**src/rtl/uram_sched_pkg.sv**
```systemverilog
// -----------------------------------------------------------------------------
// uram_sched_pkg
//   Shared types and constants for the URAM port scheduler.
//   - sched_state_t : scheduler FSM state (zero-fill, then normal operation)
//   - grant_src_t   : which requester owns a bank port in the current cycle
//   - FILL_VALUE    : bit value replicated across a word during zero-fill
//   - PERF_WIDTH    : width of the host stall performance counter
// -----------------------------------------------------------------------------
package uram_sched_pkg;

   typedef enum logic [0:0] {
      INIT = 1'b0,
      RUN  = 1'b1
   } sched_state_t;

   // Port ownership per cycle. The muxes in the top are driven from this,
   // so it doubles as a convenient debug probe.
   typedef enum logic [1:0] {
      SRC_NONE = 2'd0,
      SRC_FILL = 2'd1,
      SRC_CORE = 2'd2,
      SRC_HOST = 2'd3
   } grant_src_t;

   localparam logic FILL_VALUE = '0;
   localparam int   PERF_WIDTH = 32;

endpackage : uram_sched_pkg

```
**src/rtl/uram_rsp_hold.sv**
```systemverilog
// -----------------------------------------------------------------------------
// uram_rsp_hold
//   Host read response path. A read accepted in cycle N returns the bank
//   output directly in N+1; if the host is not ready in N+1, the word is
//   captured and replayed until the host consumes it.
// Ports:
//   clock, reset : clock, asynchronous active-high reset
//   issue        : host read accepted this cycle
//   mem_dout     : bank read data (valid the cycle after issue)
//   rready       : host consumes the response this cycle
//   rvalid       : response valid
//   rdata        : response data (0 when no response is valid)
// -----------------------------------------------------------------------------
module uram_rsp_hold #(
   parameter int DATA_WIDTH = 64
) (
   input  logic                  clock,
   input  logic                  reset,
   input  logic                  issue,
   input  logic [DATA_WIDTH-1:0] mem_dout,
   input  logic                  rready,
   output logic                  rvalid,
   output logic [DATA_WIDTH-1:0] rdata
);

   logic                  inflight_q, inflight_d;
   logic                  held_q, held_d;
   logic [DATA_WIDTH-1:0] hold_data_q, hold_data_d;

   // inflight and held are mutually exclusive: a new read is only issued
   // when no response is pending or the pending one is consumed now.
   always_comb begin
      inflight_d  = issue;
      held_d      = held_q;
      hold_data_d = hold_data_q;
      if (inflight_q && !rready) begin
         held_d      = 1'b1;
         hold_data_d = mem_dout;
      end else if (held_q && rready) begin
         held_d = 1'b0;
      end
   end

   // NOTE: sequential state is updated with non-blocking assignments so every
   // flop samples the pre-edge values regardless of block ordering.
   always_ff @(posedge clock or posedge reset) begin
      if (reset) begin
         inflight_q <= 1'b0;
         held_q     <= 1'b0;
      end else begin
         inflight_q <= inflight_d;
         held_q     <= held_d;
      end
   end

   // NOTE: the data register has no reset; it is only observed while held_q
   // is set, so clearing it would buy nothing but reset fan-out.
   always_ff @(posedge clock) begin
      hold_data_q <= hold_data_d;
   end

   assign rvalid = inflight_q | held_q;
   assign rdata  = held_q     ? hold_data_q :
                   inflight_q ? mem_dout    : '0;

endmodule : uram_rsp_hold

```
**src/rtl/uram_port_scheduler.sv**
```systemverilog
// -----------------------------------------------------------------------------
// uram_port_scheduler
//   Shares one simple-dual-port URAM bank (1 write port, 1 read port,
//   1-cycle registered read, read-first) between a core pipeline (fixed
//   priority, no backpressure) and a host port (valid/ready). After reset
//   the whole bank is zero-filled before any access is granted.
//
// Optional build macro:
//   URAM_SCHED_PERF_EN : when defined, host_stall_cycles counts RUN cycles
//                        with host_valid & !host_ready (saturating). When
//                        undefined, host_stall_cycles is tied to 0.
//
// Ports:
//   clock, reset          : clock, asynchronous active-high reset
//   init_done             : zero-fill complete
//   core_ren/raddr        : core read request; core_rvalid/core_rdata return
//                           one cycle later with no hold
//   core_wen/waddr/wdata  : core write request
//   host_valid/ready/we/addr/wdata : host request channel (we=1 write)
//   host_rvalid/rready/rdata       : host read response channel
//   mem_wen/waddr/din     : bank write port
//   mem_raddr/mem_dout    : bank read port (dout valid 1 cycle after raddr)
//   host_stall_cycles     : host stall performance counter
// -----------------------------------------------------------------------------
module uram_port_scheduler
   import uram_sched_pkg::*;
#(
   parameter int DATA_WIDTH    = 64,
   parameter int ADDRESS_WIDTH = 12
) (
   input  logic                     clock,
   input  logic                     reset,
   output logic                     init_done,
   input  logic                     core_ren,
   input  logic [ADDRESS_WIDTH-1:0] core_raddr,
   output logic                     core_rvalid,
   output logic [DATA_WIDTH-1:0]    core_rdata,
   input  logic                     core_wen,
   input  logic [ADDRESS_WIDTH-1:0] core_waddr,
   input  logic [DATA_WIDTH-1:0]    core_wdata,
   input  logic                     host_valid,
   output logic                     host_ready,
   input  logic                     host_we,
   input  logic [ADDRESS_WIDTH-1:0] host_addr,
   input  logic [DATA_WIDTH-1:0]    host_wdata,
   output logic                     host_rvalid,
   input  logic                     host_rready,
   output logic [DATA_WIDTH-1:0]    host_rdata,
   output logic                     mem_wen,
   output logic [ADDRESS_WIDTH-1:0] mem_waddr,
   output logic [DATA_WIDTH-1:0]    mem_din,
   output logic [ADDRESS_WIDTH-1:0] mem_raddr,
   input  logic [DATA_WIDTH-1:0]    mem_dout,
   output logic [PERF_WIDTH-1:0]    host_stall_cycles
);

   localparam logic [ADDRESS_WIDTH-1:0] LAST_ADDR = '1;

   sched_state_t             state_q, state_d;
   logic [ADDRESS_WIDTH-1:0] fill_q, fill_d;
   logic                     init_done_q, init_done_d;
   logic                     core_rvalid_q, core_rvalid_d;
   logic                     host_wr_acc, host_rd_acc;
   logic                     rsp_valid;
   grant_src_t               wr_src, rd_src;

   // ---------------------------------------------------------------- FSM
   always_comb begin
      state_d       = state_q;
      fill_d        = fill_q;
      init_done_d   = init_done_q;
      core_rvalid_d = core_ren && (state_q == RUN);
      case (state_q)
         INIT: begin
            // Counter wraps back to 0 on the last address, leaving it clean.
            fill_d = fill_q + ADDRESS_WIDTH'(1);
            if (fill_q == LAST_ADDR) begin
               state_d     = RUN;
               init_done_d = 1'b1;
            end
         end
         RUN: begin
            state_d = RUN;
         end
      endcase
   end

   always_ff @(posedge clock or posedge reset) begin
      if (reset) begin
         state_q       <= INIT;
         fill_q        <= '0;
         init_done_q   <= 1'b0;
         core_rvalid_q <= 1'b0;
      end else begin
         state_q       <= state_d;
         fill_q        <= fill_d;
         init_done_q   <= init_done_d;
         core_rvalid_q <= core_rvalid_d;
      end
   end

   // ------------------------------------------------------- host accept
   // rsp_valid comes from flops, so host_ready has no path back onto itself.
   always_comb begin
      host_wr_acc = 1'b0;
      host_rd_acc = 1'b0;
      if (state_q == RUN) begin
         host_wr_acc = host_valid && host_we && !core_wen;
         host_rd_acc = host_valid && !host_we && !core_ren &&
                       (!rsp_valid || host_rready);
      end
   end

   assign host_ready = host_wr_acc | host_rd_acc;

   // ------------------------------------------------ port ownership / mux
   always_comb begin
      wr_src = SRC_NONE;
      rd_src = SRC_NONE;
      if (state_q == INIT) begin
         wr_src = SRC_FILL;
         rd_src = SRC_FILL;
      end else begin
         if (core_wen)         wr_src = SRC_CORE;
         else if (host_wr_acc) wr_src = SRC_HOST;
         if (core_ren)         rd_src = SRC_CORE;
         else if (host_rd_acc) rd_src = SRC_HOST;
      end
   end

   // NOTE: every output of this block gets a default before the case, so an
   // unlisted path can never hold a stale value and infer a latch.
   always_comb begin
      mem_wen   = 1'b0;
      mem_waddr = '0;
      mem_din   = '0;
      mem_raddr = '0;
      unique case (wr_src)
         SRC_NONE: ;
         SRC_FILL: begin
            mem_wen   = 1'b1;
            mem_waddr = fill_q;
            mem_din   = {DATA_WIDTH{FILL_VALUE}};
         end
         SRC_CORE: begin
            mem_wen   = 1'b1;
            mem_waddr = core_waddr;
            mem_din   = core_wdata;
         end
         SRC_HOST: begin
            mem_wen   = 1'b1;
            mem_waddr = host_addr;
            mem_din   = host_wdata;
         end
      endcase
      unique case (rd_src)
         SRC_NONE, SRC_FILL: ;
         SRC_CORE: mem_raddr = core_raddr;
         SRC_HOST: mem_raddr = host_addr;
      endcase
   end

   // ------------------------------------------------------ read returns
   assign init_done   = init_done_q;
   assign core_rvalid = core_rvalid_q;
   assign core_rdata  = core_rvalid_q ? mem_dout : '0;

   uram_rsp_hold #(
      .DATA_WIDTH(DATA_WIDTH)
   ) u_rsp_hold (
      .clock    (clock),
      .reset    (reset),
      .issue    (host_rd_acc),
      .mem_dout (mem_dout),
      .rready   (host_rready),
      .rvalid   (rsp_valid),
      .rdata    (host_rdata)
   );

   assign host_rvalid = rsp_valid;

   // ---------------------------------------------- host stall counter
`ifdef URAM_SCHED_PERF_EN
   logic [PERF_WIDTH-1:0] stall_q, stall_d;

   always_comb begin
      stall_d = stall_q;
      if ((state_q == RUN) && host_valid && !host_ready && (stall_q != '1)) begin
         stall_d = stall_q + PERF_WIDTH'(1);
      end
   end

   always_ff @(posedge clock or posedge reset) begin
      if (reset) stall_q <= '0;
      else       stall_q <= stall_d;
   end

   assign host_stall_cycles = stall_q;
`else
   assign host_stall_cycles = '0;
`endif

endmodule : uram_port_scheduler

```
**config.mk**
```make
export PLATFORM = ihp-sg13g2
export DESIGN_NAME = uram_port_scheduler
export DESIGN_NICKNAME = d
export VERILOG_FILES = /design/src/rtl/uram_sched_pkg.sv /design/src/rtl/uram_rsp_hold.sv /design/src/rtl/uram_port_scheduler.sv
export SDC_FILE = /design/constraint.sdc
export NUM_CORES = 1
export LEC_CHECK = 0
export BUFFER_PORTS_ARGS = -buffer_cell sg13g2_buf_2
export CORE_MARGIN = 24
export CORE_UTILIZATION = 45
export DETAILED_ROUTE_END_ITERATION = 12
export GPL_TIMING_DRIVEN = 1
export HOLD_SLACK_MARGIN = 0.08
export PLACE_DENSITY = 0.88
export SETUP_SLACK_MARGIN = 0.05
export SYNTH_ARGS = -nofsm -noshare
export SYNTH_HDL_FRONTEND = slang
export SYNTH_SLANG_ARGS = --single-unit
```
**constraint.sdc**
```tcl
create_clock -name clock -period 2.6 [get_ports clock]
set_clock_uncertainty 0.15 [all_clocks]
set_input_delay 0.65 -clock clock [delete_from_list [all_inputs] [get_ports clock]]
set_output_delay 0.65 -clock clock [all_outputs]
set_load 0.1 [all_outputs]
```
**ihp-sg13g2_excerpts/config.mk**
```make
# Some lines of ihp-sg13g2/config.mk
# A value set with ?= is a default, which the design's own settings replace.
export DONT_USE_CELLS += \
sg13g2_lgcp_1 \
sg13g2_sighold \
sg13g2_slgcp_1 \
sg13g2_dfrbp_2
export MIN_ROUTING_LAYER    ?= Metal2
export MAX_ROUTING_LAYER    ?= Metal5
```
**ihp-sg13g2_excerpts/tech.lef**
```lef
# Some lines of ihp-sg13g2/lef/sg13g2_tech.lef
LAYER Metal2
  TYPE ROUTING ;
  DIRECTION VERTICAL ;
  PITCH 0.48 ;
  WIDTH 0.20 ;
END Metal2
LAYER Metal3
  TYPE ROUTING ;
  DIRECTION HORIZONTAL ;
  PITCH 0.42 ;
  WIDTH 0.20 ;
END Metal3
LAYER Metal4
  TYPE ROUTING ;
  DIRECTION VERTICAL ;
  PITCH 0.48 ;
  WIDTH 0.20 ;
END Metal4
LAYER Metal5
  TYPE ROUTING ;
  DIRECTION HORIZONTAL ;
  PITCH 0.42 ;
  WIDTH 0.20 ;
END Metal5
# Some lines of ihp-sg13g2/lef/sg13g2_stdcell.lef
SITE CoreSite
  CLASS CORE ;
  SIZE 0.48 BY 3.78 ;
END CoreSite
```
**ihp-sg13g2_excerpts/setRC.tcl**
```tcl
# Some lines of ihp-sg13g2/setRC.tcl
# kohm/um and pF/um, for estimates until the routed wires are extracted.
set_layer_rc -layer Metal2 -resistance 2.53519E-03 -capacitance 1.69121E-04
set_layer_rc -layer Metal3 -resistance 1.54329E-03 -capacitance 1.82832E-04
set_layer_rc -layer Metal4 -resistance 6.31424E-04 -capacitance 1.66454E-04
set_layer_rc -layer Metal5 -resistance 6.84051E-04 -capacitance 8.57431E-05
set_wire_rc -signal -resistance 2.07259E-03 -capacitance 1.73072E-04
set_wire_rc -clock -resistance 2.48603E-03 -capacitance 1.44812E-04
```
**ihp-sg13g2_excerpts/cells.lib**
```liberty
/* Excerpt of the cell library that the flow read, with its values unchanged. Cells: for some kinds
   of gate, the type with the most total area after synthesis of run 1. It also covers part of the
   worst setup path after layout of run 1. Some of that path's arcs have their delay table, with
   only the index points near the path's slews and loads. Where several tables fit an arc's edges,
   the slowest sets its delay; tables that set no delay on this path are left out. Other cells,
   attributes and tables are omitted. */
/* ihp-sg13g2/lib/sg13g2_stdcell_typ_1p20V_25C.lib */
library (sg13g2_stdcell_typ_1p20V_25C) {
  delay_model : table_lookup;
  capacitive_load_unit (1,pf);
  leakage_power_unit : "1pW";
  time_unit : "1ns";
  voltage_unit : "1V";
  nom_temperature : 25;
  nom_voltage : 1.2;
  operating_conditions (sg13g2_stdcell_typ_1p20V_25C) {
    process : 1;
    temperature : 25;
    voltage : 1.2;
  }
  lu_table_template (TIMING_DELAY_7x7ds1) {
    variable_1 : input_net_transition;
    variable_2 : total_output_net_capacitance;
  }
  cell (sg13g2_a22oi_1) {
    area : 10.8486;
    cell_leakage_power : 138.865;
    pin (Y) {
      direction : "output";
      function : "!((A1*A2)+(B1*B2))";
      timing () {
        related_pin : "B1";
        timing_sense : negative_unate;
        timing_type : combinational;
        when : "(A1 * !A2)";
        cell_fall (TIMING_DELAY_7x7ds1) {
          index_1 ("0.0966, 0.174, 0.3294");
          index_2 ("0.001, 0.0234");
          values ( \
            "0.0650739, 0.169775", \
            "0.0807496, 0.201356", \
            "0.101953, 0.253105" \
          );
        }
      }
    }
    pin (A1) {
      direction : "input";
      capacitance : 0.00310361;
    }
    pin (A2) {
      direction : "input";
      capacitance : 0.00309569;
    }
    pin (B1) {
      direction : "input";
      capacitance : 0.00303787;
    }
    pin (B2) {
      direction : "input";
      capacitance : 0.00301539;
    }
  }
  cell (sg13g2_and2_1) {
    area : 9.072;
    pin (X) {
      direction : "output";
      function : "(A*B)";
      timing () {
        related_pin : "B";
        timing_sense : positive_unate;
        timing_type : combinational;
        cell_rise (TIMING_DELAY_7x7ds1) {
          index_1 ("0.0186, 0.0966");
          index_2 ("0.0234, 0.039, 0.0648");
          values ( \
            "0.139707, 0.183297, 0.254913", \
            "0.171414, 0.21506, 0.286705" \
          );
        }
      }
    }
    pin (A) {
      direction : "input";
      capacitance : 0.00254256;
    }
    pin (B) {
      direction : "input";
      capacitance : 0.00253612;
    }
  }
  cell (sg13g2_buf_1) {
    area : 7.2576;
    pin (X) {
      direction : "output";
      function : "A";
      timing () {
        related_pin : "A";
        timing_sense : positive_unate;
        timing_type : combinational;
        cell_rise (TIMING_DELAY_7x7ds1) {
          index_1 ("0.0966, 0.174");
          index_2 ("0.0234, 0.039, 0.0648");
          values ( \
            "0.149228, 0.192875, 0.26469", \
            "0.170779, 0.214343, 0.286279" \
          );
        }
      }
    }
    pin (A) {
      direction : "input";
      capacitance : 0.00226339;
    }
  }
  cell (sg13g2_dfrbpq_1) {
    area : 48.9888;
    cell_leakage_power : 510.516;
    pin (Q) {
      direction : "output";
      function : "IQ";
    }
    pin (CLK) {
      direction : "input";
      capacitance : 0.00276968;
    }
    pin (D) {
      direction : "input";
      capacitance : 0.00141962;
    }
    pin (RESET_B) {
      direction : "input";
      capacitance : 0.00508666;
    }
    ff (IQ,IQN) {
      clear : "RESET_B'";
      clocked_on : "CLK";
      next_state : "D";
    }
  }
  cell (sg13g2_inv_1) {
    area : 5.4432;
    cell_leakage_power : 63.0032;
    pin (Y) {
      direction : "output";
      function : "!(A)";
      timing () {
        related_pin : "A";
        timing_sense : negative_unate;
        timing_type : combinational;
        cell_rise (TIMING_DELAY_7x7ds1) {
          index_1 ("0.0186, 0.0966");
          index_2 ("0.001, 0.0234");
          values ( \
            "0.0205647, 0.0848969", \
            "0.0398334, 0.127379" \
          );
        }
      }
    }
    pin (A) {
      direction : "input";
      capacitance : 0.00286745;
    }
  }
  cell (sg13g2_mux2_1) {
    area : 18.144;
    cell_leakage_power : 246.339;
    pin (X) {
      direction : "output";
      function : "(!S*A0)+(S*A1)";
    }
    pin (A0) {
      direction : "input";
      capacitance : 0.00278055;
    }
    pin (A1) {
      direction : "input";
      capacitance : 0.00288461;
    }
    pin (S) {
      direction : "input";
      capacitance : 0.00505031;
    }
  }
}
```
# --- Use of the excerpt's cells after synthesis of run 1 ---
synth_cell_usage:
  columns: ["cell", "count", "total_area_um2"]
  rows:
  - ["dfrbpq_1", 81, 3968.1]
  - ["a22oi_1", 128, 1388.6]
  - ["mux2_1", 64, 1161.2]
  - ["inv_1", 154, 838.3]
  - ["and2_1", 66, 598.8]
  - ["buf_1", 62, 450.0]
  - ["other types (22)", 115, 1241.0]
  - ["all cells", 670, 9646.0]

# --- Slew, load and delay along the final worst setup path of run 1 ---
# Loads are pin plus wire capacitance. Wire resistance can move a delay away from a plain table lookup.
layout_launch:
  kind: "input to output"
  port_arrival_ns: 0.6500
layout_arcs:
  columns: ["cell", "arc", "edges", "input_wire_delay_ns", "in_slew_ns", "fanout", "load_cap_pF", "cell_delay_ns", "out_arrival_ns"]
  rows:
  - ["buf_2", "A to X", "rise to rise", 0.0001, 0.0003, 2, 0.0087, 0.0590, 0.7091]
  - ["and2_1", "B to X", "rise to rise", 0.0001, 0.0281, 8, 0.0437, 0.1995, 0.9087]
  - ["buf_2", "A to X", "rise to rise", 0.0006, 0.1842, 8, 0.0449, 0.1894, 1.0986]
  - ["buf_1", "A to X", "rise to rise", 0.0009, 0.1024, 8, 0.0453, 0.2116, 1.3111]
  - ["a22oi_1", "B1 to Y", "rise to fall", 0.0007, 0.1892, 1, 0.0094, 0.1290, 1.4408]
  - ["inv_1", "A to Y", "fall to rise", 0.0002, 0.0950, 1, 0.0192, 0.1098, 1.5508]
  - ["buf_16", "A to X", "rise to rise", 0.0003, 0.0975, 1, 0.1033, 0.1138, 1.6648]
layout_capture:
  arrival_time_ns: 1.6664
  required_time_ns: 1.8000
  path_slack_ns: 0.1336

==> flow_summary.toml, run 1 <==
[sta]
finalHoldViolCount = 0
period_share_pct = 94.86
drv_fanout = 1
slew_viol_final = 0
setup_viol = 0
max_freq_mhz = 405.5
period_minus_slack_ns = 2.466
finalSetupTns_ns = 0
fin_ws_ns = 0.1337
tightest_slew_ns = 0.3378
maxSlewHeadroom_pct = 86.53
rsz0062_at_grt = "true"

[finish]
stdcell_area_um2 = 18470
fillCellCount = 530
area_growth_pct = 91.37
layout-drive-gt1-share_pct = 39.52
register_area_um2 = 3968
antenna_cells = 0
fin_nets = 1462
mostFrequentLayoutCells = "buf_2 (365), inv_1 (169), a22oi_1 (128)"
multiInputGateArea_um2 = 4106
layout_commonest_cell = "buf_2"

[floorplanning]
initial_utilization_pct = 45.89
taps = 0
core-area_um2 = 21030
die_w_um = 194.4
std_cell_rows = 38
die_h_um = 194.4
dieArea_um2 = 37810
boundaryPins = 488

[pwr]
ir_drop_mv = 3.281
p_per_area_nw_per_um2 = 179.6
p_sw_mw = 0.6078
leakagePower_nw = 445.4
power_frac_seq_pct = 50.7
switching_share_pct = 18.33
p_comb_share_pct = 7.9
power_frac_clock_pct = 41.4
p_int_mw = 2.708

[worst_setup_path]
r2r_slack_ns = 1.23
worstPathCellList = "buf_2 > and2_1 > buf_2 > buf_1 > a22oi_1 > inv_1 > buf_16"
cp_slowest_stage_delay_ns = 0.21
reg2reg_from = "u_rsp_hold.inflight_q$_DFF_PP0_"
worst_setup_path_end_kind = "output pin"
ff2ff_path_depth = 4
cp_slowest_cell = "buf_1"
crit_arrival_ns = 1.67
crit_type = "primary input to output pin"
worst_path_most_repeated_cell = "buf_2"
timing.rr.end = "u_rsp_hold.hold_data_q[20]$_DFFE_PP_"
critPathMaxFanout = 8
worst_setup_path_start_kind = "primary input"
required_ns = 1.80

[drt]
wl_metal4_um = 3554
firstDrtPassIters = 5
wl_metal3_um = 20670
drt_iter0_drc = 825
routed_wl_um = 47770
num_vias = 7247
drc = 0
post_drt_wl_per_cell_um = 38.52
via_per_inst = 5.844
ant_nets = 0
wirelength_metal2_um = 23380

[yosys]
ys_warn_count = 1
synth.area.top_cells = "dfrbpq_1 (41%), a22oi_1 (14%), mux2_1 (12%)"
ys_seq_elements = 81
synthCells = 670
synth.distinct_cells = 28
yosysSeqAreaShare_pct = 41.14
synth_top_area_cell = "dfrbpq_1"
avgSynthCellArea_um2 = 14.40
synth_top_area_share_pct = 41.14
syn-cell-area_um2 = 9651

[hold_path]
hp-class = "flop to flop"
hold_end = "fill_q[6]$_DFFE_PP0N_"
holdPathStages = 1
hp-start = "fill_q[6]$_DFFE_PP0N_"

[placement]
place_area_um2 = 17600
post-place-ws_ns = 0.03599
hpwlAfterDp_um = 40550
port_buffers = 455
finalWeightedCongestion = 0.7420

[global_route]
antenna_found_initial = 0
grt.total_usage_pct = 16.11
grt_pass1_vias = 7108
grt_start_max_net_pins = 17
overflow = 0
grt_pass1_wl_um = 65290

[run]
drv_cap = 0

[clock_tree]
htreeDepth = 4
clock_sinks = 81
cts_buffers = 17
path_clk_slew_ns = 0.03
clk_latency_ns = 0.30
cts_tree = "done"
clk_path_buf_depth = 2
cts_setup_buffers = 0
cts-root-buf = "buf_8"

[status]
violations = "fanout limit"
status = "finished, violations left"
-- stage by stage --
step	util [%]	hold slack [ns]	total power, mW	std cells
after floorplan	-	0.1140	1.808	764
after global placement	83.70	0.1299	1.933	1208
after detailed placement	83.70	0.1415	1.943	1208
after CTS	87.66	0.1502	3.308	1240
after global routing	87.83	0.1666	3.388	1240
final	87.83	0.1492	3.316	1240
-- registers in the layout, indices dropped and copies added, names as in the netlist --
register and count:
u_rsp_hold.hold_data_q 64, fill_q 12, core_rvalid 1, init_done 1, state_q 1, u_rsp_hold.held_q 1
u_rsp_hold.inflight_q 1
-- worst max-delay path: cells and delay by family --
kind	cells	cell delay, ns
compound gates	1	0.13
simple gates	1	0.20
buf+inv	5	0.68
-- Yosys cell counts (all sizes together) --
| library cell | instances |
|---|---|
| inv | 154 |
| a22oi | 128 |
| buf | 84 |
| dfrbpq | 81 |
| and2 | 66 |
| mux2 | 64 |
| nand2 | 19 |
| nor2b | 15 |
| a221oi | 12 |
| o21ai | 12 |
| xnor2 | 7 |
| xor2 | 5 |
| nand4 | 4 |
| or2 | 4 |
| and3 | 3 |
| nand2b | 3 |
| nor2 | 2 |
| nor3 | 2 |
| nand3 | 1 |
| nor4 | 1 |
| or4 | 1 |
| tiehi | 1 |
| tielo | 1 |
-- cells by family (layout without fill, tap and decap cells) --
| family | after synthesis | in the layout | share of synthesized area (%) |
|---|---|---|---|
| AOI/OAI and AO/OA | 152 | 152 | 17.33 |
| xor gates and xnor gates | 12 | 12 | 1.806 |
| buffers and inverters | 238 | 714 | 16.23 |
| DFF | 81 | 81 | 41.14 |
| muxes | 64 | 64 | 12.04 |
| other | 2 | 96 | 0.1505 |
| and+or+nand+nor | 121 | 121 | 11.30 |
-- final cells by class --
type,count,share of cell area [%]
timing repair buffer,528,43.47
multi-input combinational,349,22.23
sequential,81,21.49
inverter,154,4.539
clock buffer,17,4.057
tie,96,3.772
clock inverter,15,0.4421
-- what timing repair did --
item	in CTS	in global routing
resized for setup	1	11
hold buffers	0	0
setup endpoints to repair	4	34
-- power groups by stage --
stage | logic [mW] | registers (mW) | clock network (mW)
after detailed placement | 0.247 | 1.70 | 0
after floorplan | 0.112 | 1.70 | 0
after global routing | 0.272 | 1.68 | 1.44
after global placement | 0.237 | 1.70 | 0
after CTS | 0.249 | 1.68 | 1.38
final | 0.262 | 1.68 | 1.37
-- worst max-delay path by stage --
stage,start,endpoint,slack (ns)
6_report,core_wen,mem_din[63],0.13
5_1_grt,u_rsp_hold.held_q$_DFFE_PP0P_,host_rdata[7],0.01
3_3_place_gp,core_wen,mem_din[63],0.18
2_1_floorplan,host_rready,mem_raddr[10],0.01
3_5_place_dp,core_wen,mem_din[63],0.04
4_1_cts,core_wen,mem_din[63],0.09
-- metal layers --
layer	global-route usage, %	part of all wire [%]
Metal5	0.2001	0.35
Metal4	1.530	7.4
Metal3	24.33	43
Metal2	40.28	49
Note: power is estimated with default switching activity, not from simulation.
==> run 2: changes to the inputs <==
--- a/config.mk
+++ b/config.mk
@@ -12,6 +12,7 @@
 export GPL_TIMING_DRIVEN = 1
 export HOLD_SLACK_MARGIN = 0.08
 export PLACE_DENSITY = 0.88
+export REMOVE_ABC_BUFFERS = 1
 export SETUP_SLACK_MARGIN = 0.05
 export SYNTH_ARGS = -nofsm -noshare
 export SYNTH_HDL_FRONTEND = slang
==> constraint.sdc (replaced) <==
create_clock -name clock -period 2.6 [get_ports clock]
set_clock_uncertainty 0.15 [all_clocks]
set_input_delay 0.39 -clock clock [delete_from_list [all_inputs] [get_ports clock]]
set_output_delay 0.39 -clock clock [all_outputs]
set_load 0.1 [all_outputs]
==> run 2 against run 1 <==
  * The run still ends with fanout limit unresolved
  * Critical path depth unchanged
  * Critical path type is now flop to output pin
  * Via count decreased by 6.5%
  * Maximum frequency grew 6.1%
  * Cell count stayed put
  * Sequential power hardly changed
  * Total power shrank 0.73%
  * Wire length fell by 12%
  * Core utilization down 12 points
  * Sequential share of layout area increased by 3.5 points
==> flow_summary.toml, run 2 (synthesis results as in run 1) <==
[finish]
multiInputGateArea_um2 = 4102
mostFrequentLayoutCells = "buf_2 (437), inv_1 (169), a22oi_1 (128)"
layout_commonest_cell = "buf_2"
antenna_cells = 0
register_area_um2 = 3968
largest_reg_flops = 64
layout-drive-gt1-share_pct = 38.47
reg_top3 = "u_rsp_hold.hold_data_q x64, fill_q x12"
area_growth_pct = 64.35
fin_nets = 1462
fillCellCount = 894
top_register = "u_rsp_hold.hold_data_q"

[clock_tree]
cts_setup_buffers = 0
clk_latency_ns = 0.28
clock_sinks = 81
cts_buffers = 17
cts-root-buf = "buf_8"
clk_path_buf_depth = 2
cts_tree = "done"
path_clk_slew_ns = 0.03
cts_resized = 0
htreeDepth = 4
cts_hold_buf = 0

[worst_setup_path]
crit_buf_inv = 5
ff2ff_path_depth = 5
critPathMaxFanout = 8
timing.rr.end = "fill_q[11]$_DFFE_PP0N_"
crit_type = "flop to output pin"
worstSetupEndpoint = "host_rdata[60]"
worst_setup_path_start_kind = "flop"
worstPathCellList = "buf_1 > nor2b_1 > buf_2 > buf_1 > a22oi_1 > inv_1 > buf_2"
reg2reg_from = "state_q$_DFF_PP0_"
cp_slowest_cell = "nor2b_1"
cp_top_family = "buffers and inverters"
crit_arrival_ns = 1.78
cp.depth = 7
required_ns = 2.06
r2r_slack_ns = 1.31
cp_slowest_stage_delay_ns = 0.34
crit_start = "u_rsp_hold.held_q$_DFFE_PP0P_"
worst_setup_path_end_kind = "output pin"

[pwr]
leakagePower_nw = 476.8
p_per_area_nw_per_um2 = 207.6
ir_drop_mv = 5.934
total_power_mw = 3.292

[status]
status = "finished, violations left"
violations = "fanout limit"

[floorplanning]
initial_utilization_pct = 45.89
std_cell_rows = 38
dieArea_um2 = 37810
boundaryPins = 488
die_w_um = 194.4
core-area_um2 = 21030
die_h_um = 194.4
taps = 0

[sta]
fin_ws_ns = 0.2754
setup_viol = 0
maxSlewHeadroom_pct = 84.78
drv_fanout = 1
rsz0062_at_grt = "false"
tightest_slew_ns = 0.3816
timing.hold.ws_ns = 0.1094
period_share_pct = 89.41
finalHoldViolCount = 0
finalSetupTns_ns = 0
slew_viol_final = 0
max_freq_mhz = 430.2
period_minus_slack_ns = 2.325

[drt]
num_vias = 6775
routed_wl_um = 41850
drc = 0
ant_nets = 0
post_drt_wl_per_cell_um = 33.75
drt_iter0_drc = 592
firstDrtPassIters = 5
via_per_inst = 5.464

[global_route]
grt.total_usage_pct = 14.04
grt_start_max_net_pins = 17
overflow = 0
grt_pass1_wl_um = 58140
antenna_found_initial = 0
grt_pass1_vias = 6807

[hold_path]
hp-start = "host_rready"
hp-class = "primary input to flop"

[placement]
finalWeightedCongestion = 0.7432
post-place-ws_ns = 0.5002
hpwlAfterDp_um = 36310
port_buffers = 455

[run]
drv_cap = 0
[run 2: changes by cell type in the layout (fill, tap and decap cells not counted), moves of 4 or more]
cell	previous run	this run
buf_2	365	437
buf_4	4	0
buf_1	59	70
buf_16	102	37
buf_8	15	1
[run 2: per-stage QoR]
stage               utilization (%)  cell area, um2  cells
global route                  75.43           15860   1240
detailed placement            71.48           15030   1208
global placement              71.48           15030   1208
floorplan                         -            9605    680
finish                        75.43           15860   1240
CTS                           75.43           15860   1240
[run 2: worst reg2reg max path: cells and delay by family (launching register included)]
kind	cells	stage delay (ns)
DFF	1	0.23
and+or+nand+nor	2	0.37
xor gates and xnor gates	1	0.11
buffers and inverters	2	0.31
[run 2: power by group]
group          total (mW)  switching [mW]  internal [mW]
clock network        1.36           0.422          0.936
logic               0.252           0.163         0.0897
registers            1.68               0           1.68
[run 2: worst min path at each step]
stage	endpoint	slack, ns	depth (start not counted)
after CTS	u_rsp_hold.held_q$_DFFE_PP0P_	0.12	2
after floorplan	fill_q[6]$_DFFE_PP0N_	0.11	1
after global placement	fill_q[6]$_DFFE_PP0N_	0.13	1
after detailed placement	fill_q[8]$_DFFE_PP0N_	0.14	1
final	u_rsp_hold.held_q$_DFFE_PP0P_	0.11	2
after global routing	u_rsp_hold.held_q$_DFFE_PP0P_	0.13	2
[run 2: area by class of cell]
class                      instances  share of cell area (%)
clock buffer                      17                   4.724
clock inverter                    15                  0.5148
inverter                         154                   5.285
multi-input combinational        349                   25.86
sequential                        81                   25.02
tie                               96                   4.393
timing repair buffer             528                   34.20
[run 2: layer usage]
| metal | wire, um | global-route usage (%) |
|---|---|---|
| Metal2 | 20660 | 33.70 |
| Metal3 | 18750 | 22.47 |
| Metal4 | 2215 | 0.9665 |
| Metal5 | 231 | 0.2820 |
==> run 3: changes to the inputs <==
--- a/config.mk
+++ b/config.mk
@@ -11,9 +11,10 @@
 export DETAILED_ROUTE_END_ITERATION = 12
 export GPL_TIMING_DRIVEN = 1
 export HOLD_SLACK_MARGIN = 0.08
-export PLACE_DENSITY = 0.88
+export PLACE_DENSITY = 0.95
 export REMOVE_ABC_BUFFERS = 1
 export SETUP_SLACK_MARGIN = 0.05
+export SKIP_LAST_GASP = 1
 export SYNTH_ARGS = -nofsm -noshare
 export SYNTH_HDL_FRONTEND = slang
 export SYNTH_SLANG_ARGS = --single-unit
==> constraint.sdc (replaced) <==
create_clock -name clock -period 3 [get_ports clock]
set_clock_uncertainty 0.15 [all_clocks]
set_input_delay 0.45 -clock clock [delete_from_list [all_inputs] [get_ports clock]]
set_output_delay 0.45 -clock clock [all_outputs]
set_load 0.1 [all_outputs]
==> run 3 against run 2 <==
  * The run still ends with fanout limit unresolved
  * Clock power is 13% lower
  * Sequential cell count stayed put
  * Sequential power is 13% lower
==> flow_summary.toml, run 3 (synthesis results as in run 1) <==
[status]
status = "finished, violations left"
violations = "fanout limit"

[sta]
slew_viol_final = 0
tightest_slew_ns = 0.4925
setup_viol = 0
drv_fanout = 1
maxSlewHeadroom_pct = 80.36
period_share_pct = 84.36
finalHoldViolCount = 0
max_freq_mhz = 395.1
rsz0062_at_grt = "false"
period_minus_slack_ns = 2.531

[finish]
stdcell_area_um2 = 15080
area_growth_pct = 56.23
largest_reg_flops = 64
layout-drive-gt1-share_pct = 38.56
layout_commonest_cell = "buf_2"
top_register = "u_rsp_hold.hold_data_q"
antenna_cells = 0
fin_util_pct = 71.70
reg_top3 = "u_rsp_hold.hold_data_q x64, fill_q x12"
fin_nets = 1459
mostFrequentLayoutCells = "buf_2 (458), inv_1 (169), a22oi_1 (128)"

[worst_setup_path]
worstPathCellList = "nor2b_1 > and3_1 > buf_1 > buf_1 > buf_1 > a22oi_1 > inv_1 > buf_2"
crit_arrival_ns = 1.93
critPathMaxFanout = 8
required_ns = 2.40
worst_setup_path_end_kind = "output pin"
cp_top_family = "buffers and inverters"
cp_slowest_stage_delay_ns = 0.25
crit_type = "flop to output pin"
worst_setup_path_start_kind = "flop"
worst_path_most_repeated_cell = "buf_1"
crit_buf_inv = 5
cp_slowest_cell = "dfrbpq_1"

[global_route]
overflow = 0
antenna_found_initial = 0
grt_pass1_vias = 6646
grt.total_usage_pct = 13.78
grt_pass1_wl_um = 56790
grt_start_max_net_pins = 17

[floorplanning]
std_cell_rows = 38
core-area_um2 = 21030
boundaryPins = 488
taps = 0
initial_utilization_pct = 45.89
die_h_um = 194.4
dieArea_um2 = 37810
die_w_um = 194.4

[clock_tree]
cts_buffers = 17
cts_tree = "done"
cts_resized = 0
clk_latency_ns = 0.29
path_clk_slew_ns = 0.03
clk_path_buf_depth = 2
cts_hold_buf = 0
cts-root-buf = "buf_8"
cts_setup_buffers = 0
htreeDepth = 4
clock_sinks = 81

[drt]
ant_nets = 0
num_vias = 6767
drc = 0
firstDrtPassIters = 4
via_per_inst = 5.470
drt_iter0_drc = 577
post_drt_wl_per_cell_um = 32.91
routed_wl_um = 40710

[pwr]
ir_drop_mv = 3.300
p_per_area_nw_per_um2 = 189.8
power_frac_seq_pct = 50.9
leakagePower_nw = 504.2
p_comb_share_pct = 7.7
p_sw_mw = 0.5146
switching_share_pct = 17.99
power_frac_clock_pct = 41.4
p_int_mw = 2.346

[placement]
place_area_um2 = 14250
finalWeightedCongestion = 0.7840
port_buffers = 455
hpwlAfterDp_um = 35170

[run]
drv_cap = 0

[hold_path]
hp-class = "flop to flop"
[run 3: area by class of cell]
cell class	count	area [um2]
Fill cell	936	5951
Sequential cell	81	3968
Inverter	154	838.3
Timing Repair Buffer	525	4641
Clock buffer	17	749.3
Tie cell	96	696.7
Multi-Input combinational cell	349	4102
Clock inverter	15	81.65
[run 3: routing by layer]
layer   share of wire (%)  global-route usage, %  vias up  wire (um)
Metal5               0.74                 0.2729        -        302
Metal4                6.9                  1.404       18       2801
Metal3                 45                  21.95      376      18370
Metal2                 47                  32.78     3093      19230
Metal1                  -                      -     3280          -
[run 3: metrics by stage]
| step | setup WS [ns] | hold slack [ns] | std cells | power [mW] | setup TNS, ns |
|---|---|---|---|---|---|
| global placement | 0.7552 | 0.1317 | 1205 | 1.674 | 0 |
| detailed placement | 0.6236 | 0.1327 | 1205 | 1.679 | 0 |
| floorplan | -0.3107 | 0.1140 | 680 | 1.559 | -19.89 |
| CTS | 0.5063 | 0.1363 | 1237 | 2.869 | 0 |
| finish | 0.4693 | 0.1377 | 1237 | 2.861 | 0 |
| global route | 0.3181 | 0.1321 | 1237 | 2.933 | 0 |
[run 3: final timing paths]
path	slack (ns)	to	depth (start not counted)	start
max in group asynchronous	2.08	fill_q[8]$_DFFE_PP0N_	3	reset
hold reg to reg	0.14	fill_q[6]$_DFFE_PP0N_	1	fill_q[6]$_DFFE_PP0N_
hold / removal	0.14	fill_q[6]$_DFFE_PP0N_	1	fill_q[6]$_DFFE_PP0N_
setup / recovery	0.47	mem_din[45]	8	state_q$_DFF_PP0_
setup reg to reg	1.57	u_rsp_hold.hold_data_q[56]$_DFFE_PP_	4	u_rsp_hold.inflight_q$_DFF_PP0_
min in group asynchronous	0.33	fill_q[1]$_DFFE_PP0N_	2	reset
[run 3: power groups by stage]
stage               Combinational (mW)  Clock (mW)  Sequential [mW]
detailed placement               0.209           0             1.47
global placement                 0.204           0             1.47
CTS                              0.210        1.20             1.46
global route                     0.230        1.25             1.46
finish                           0.219        1.19             1.46
floorplan                       0.0888           0             1.47
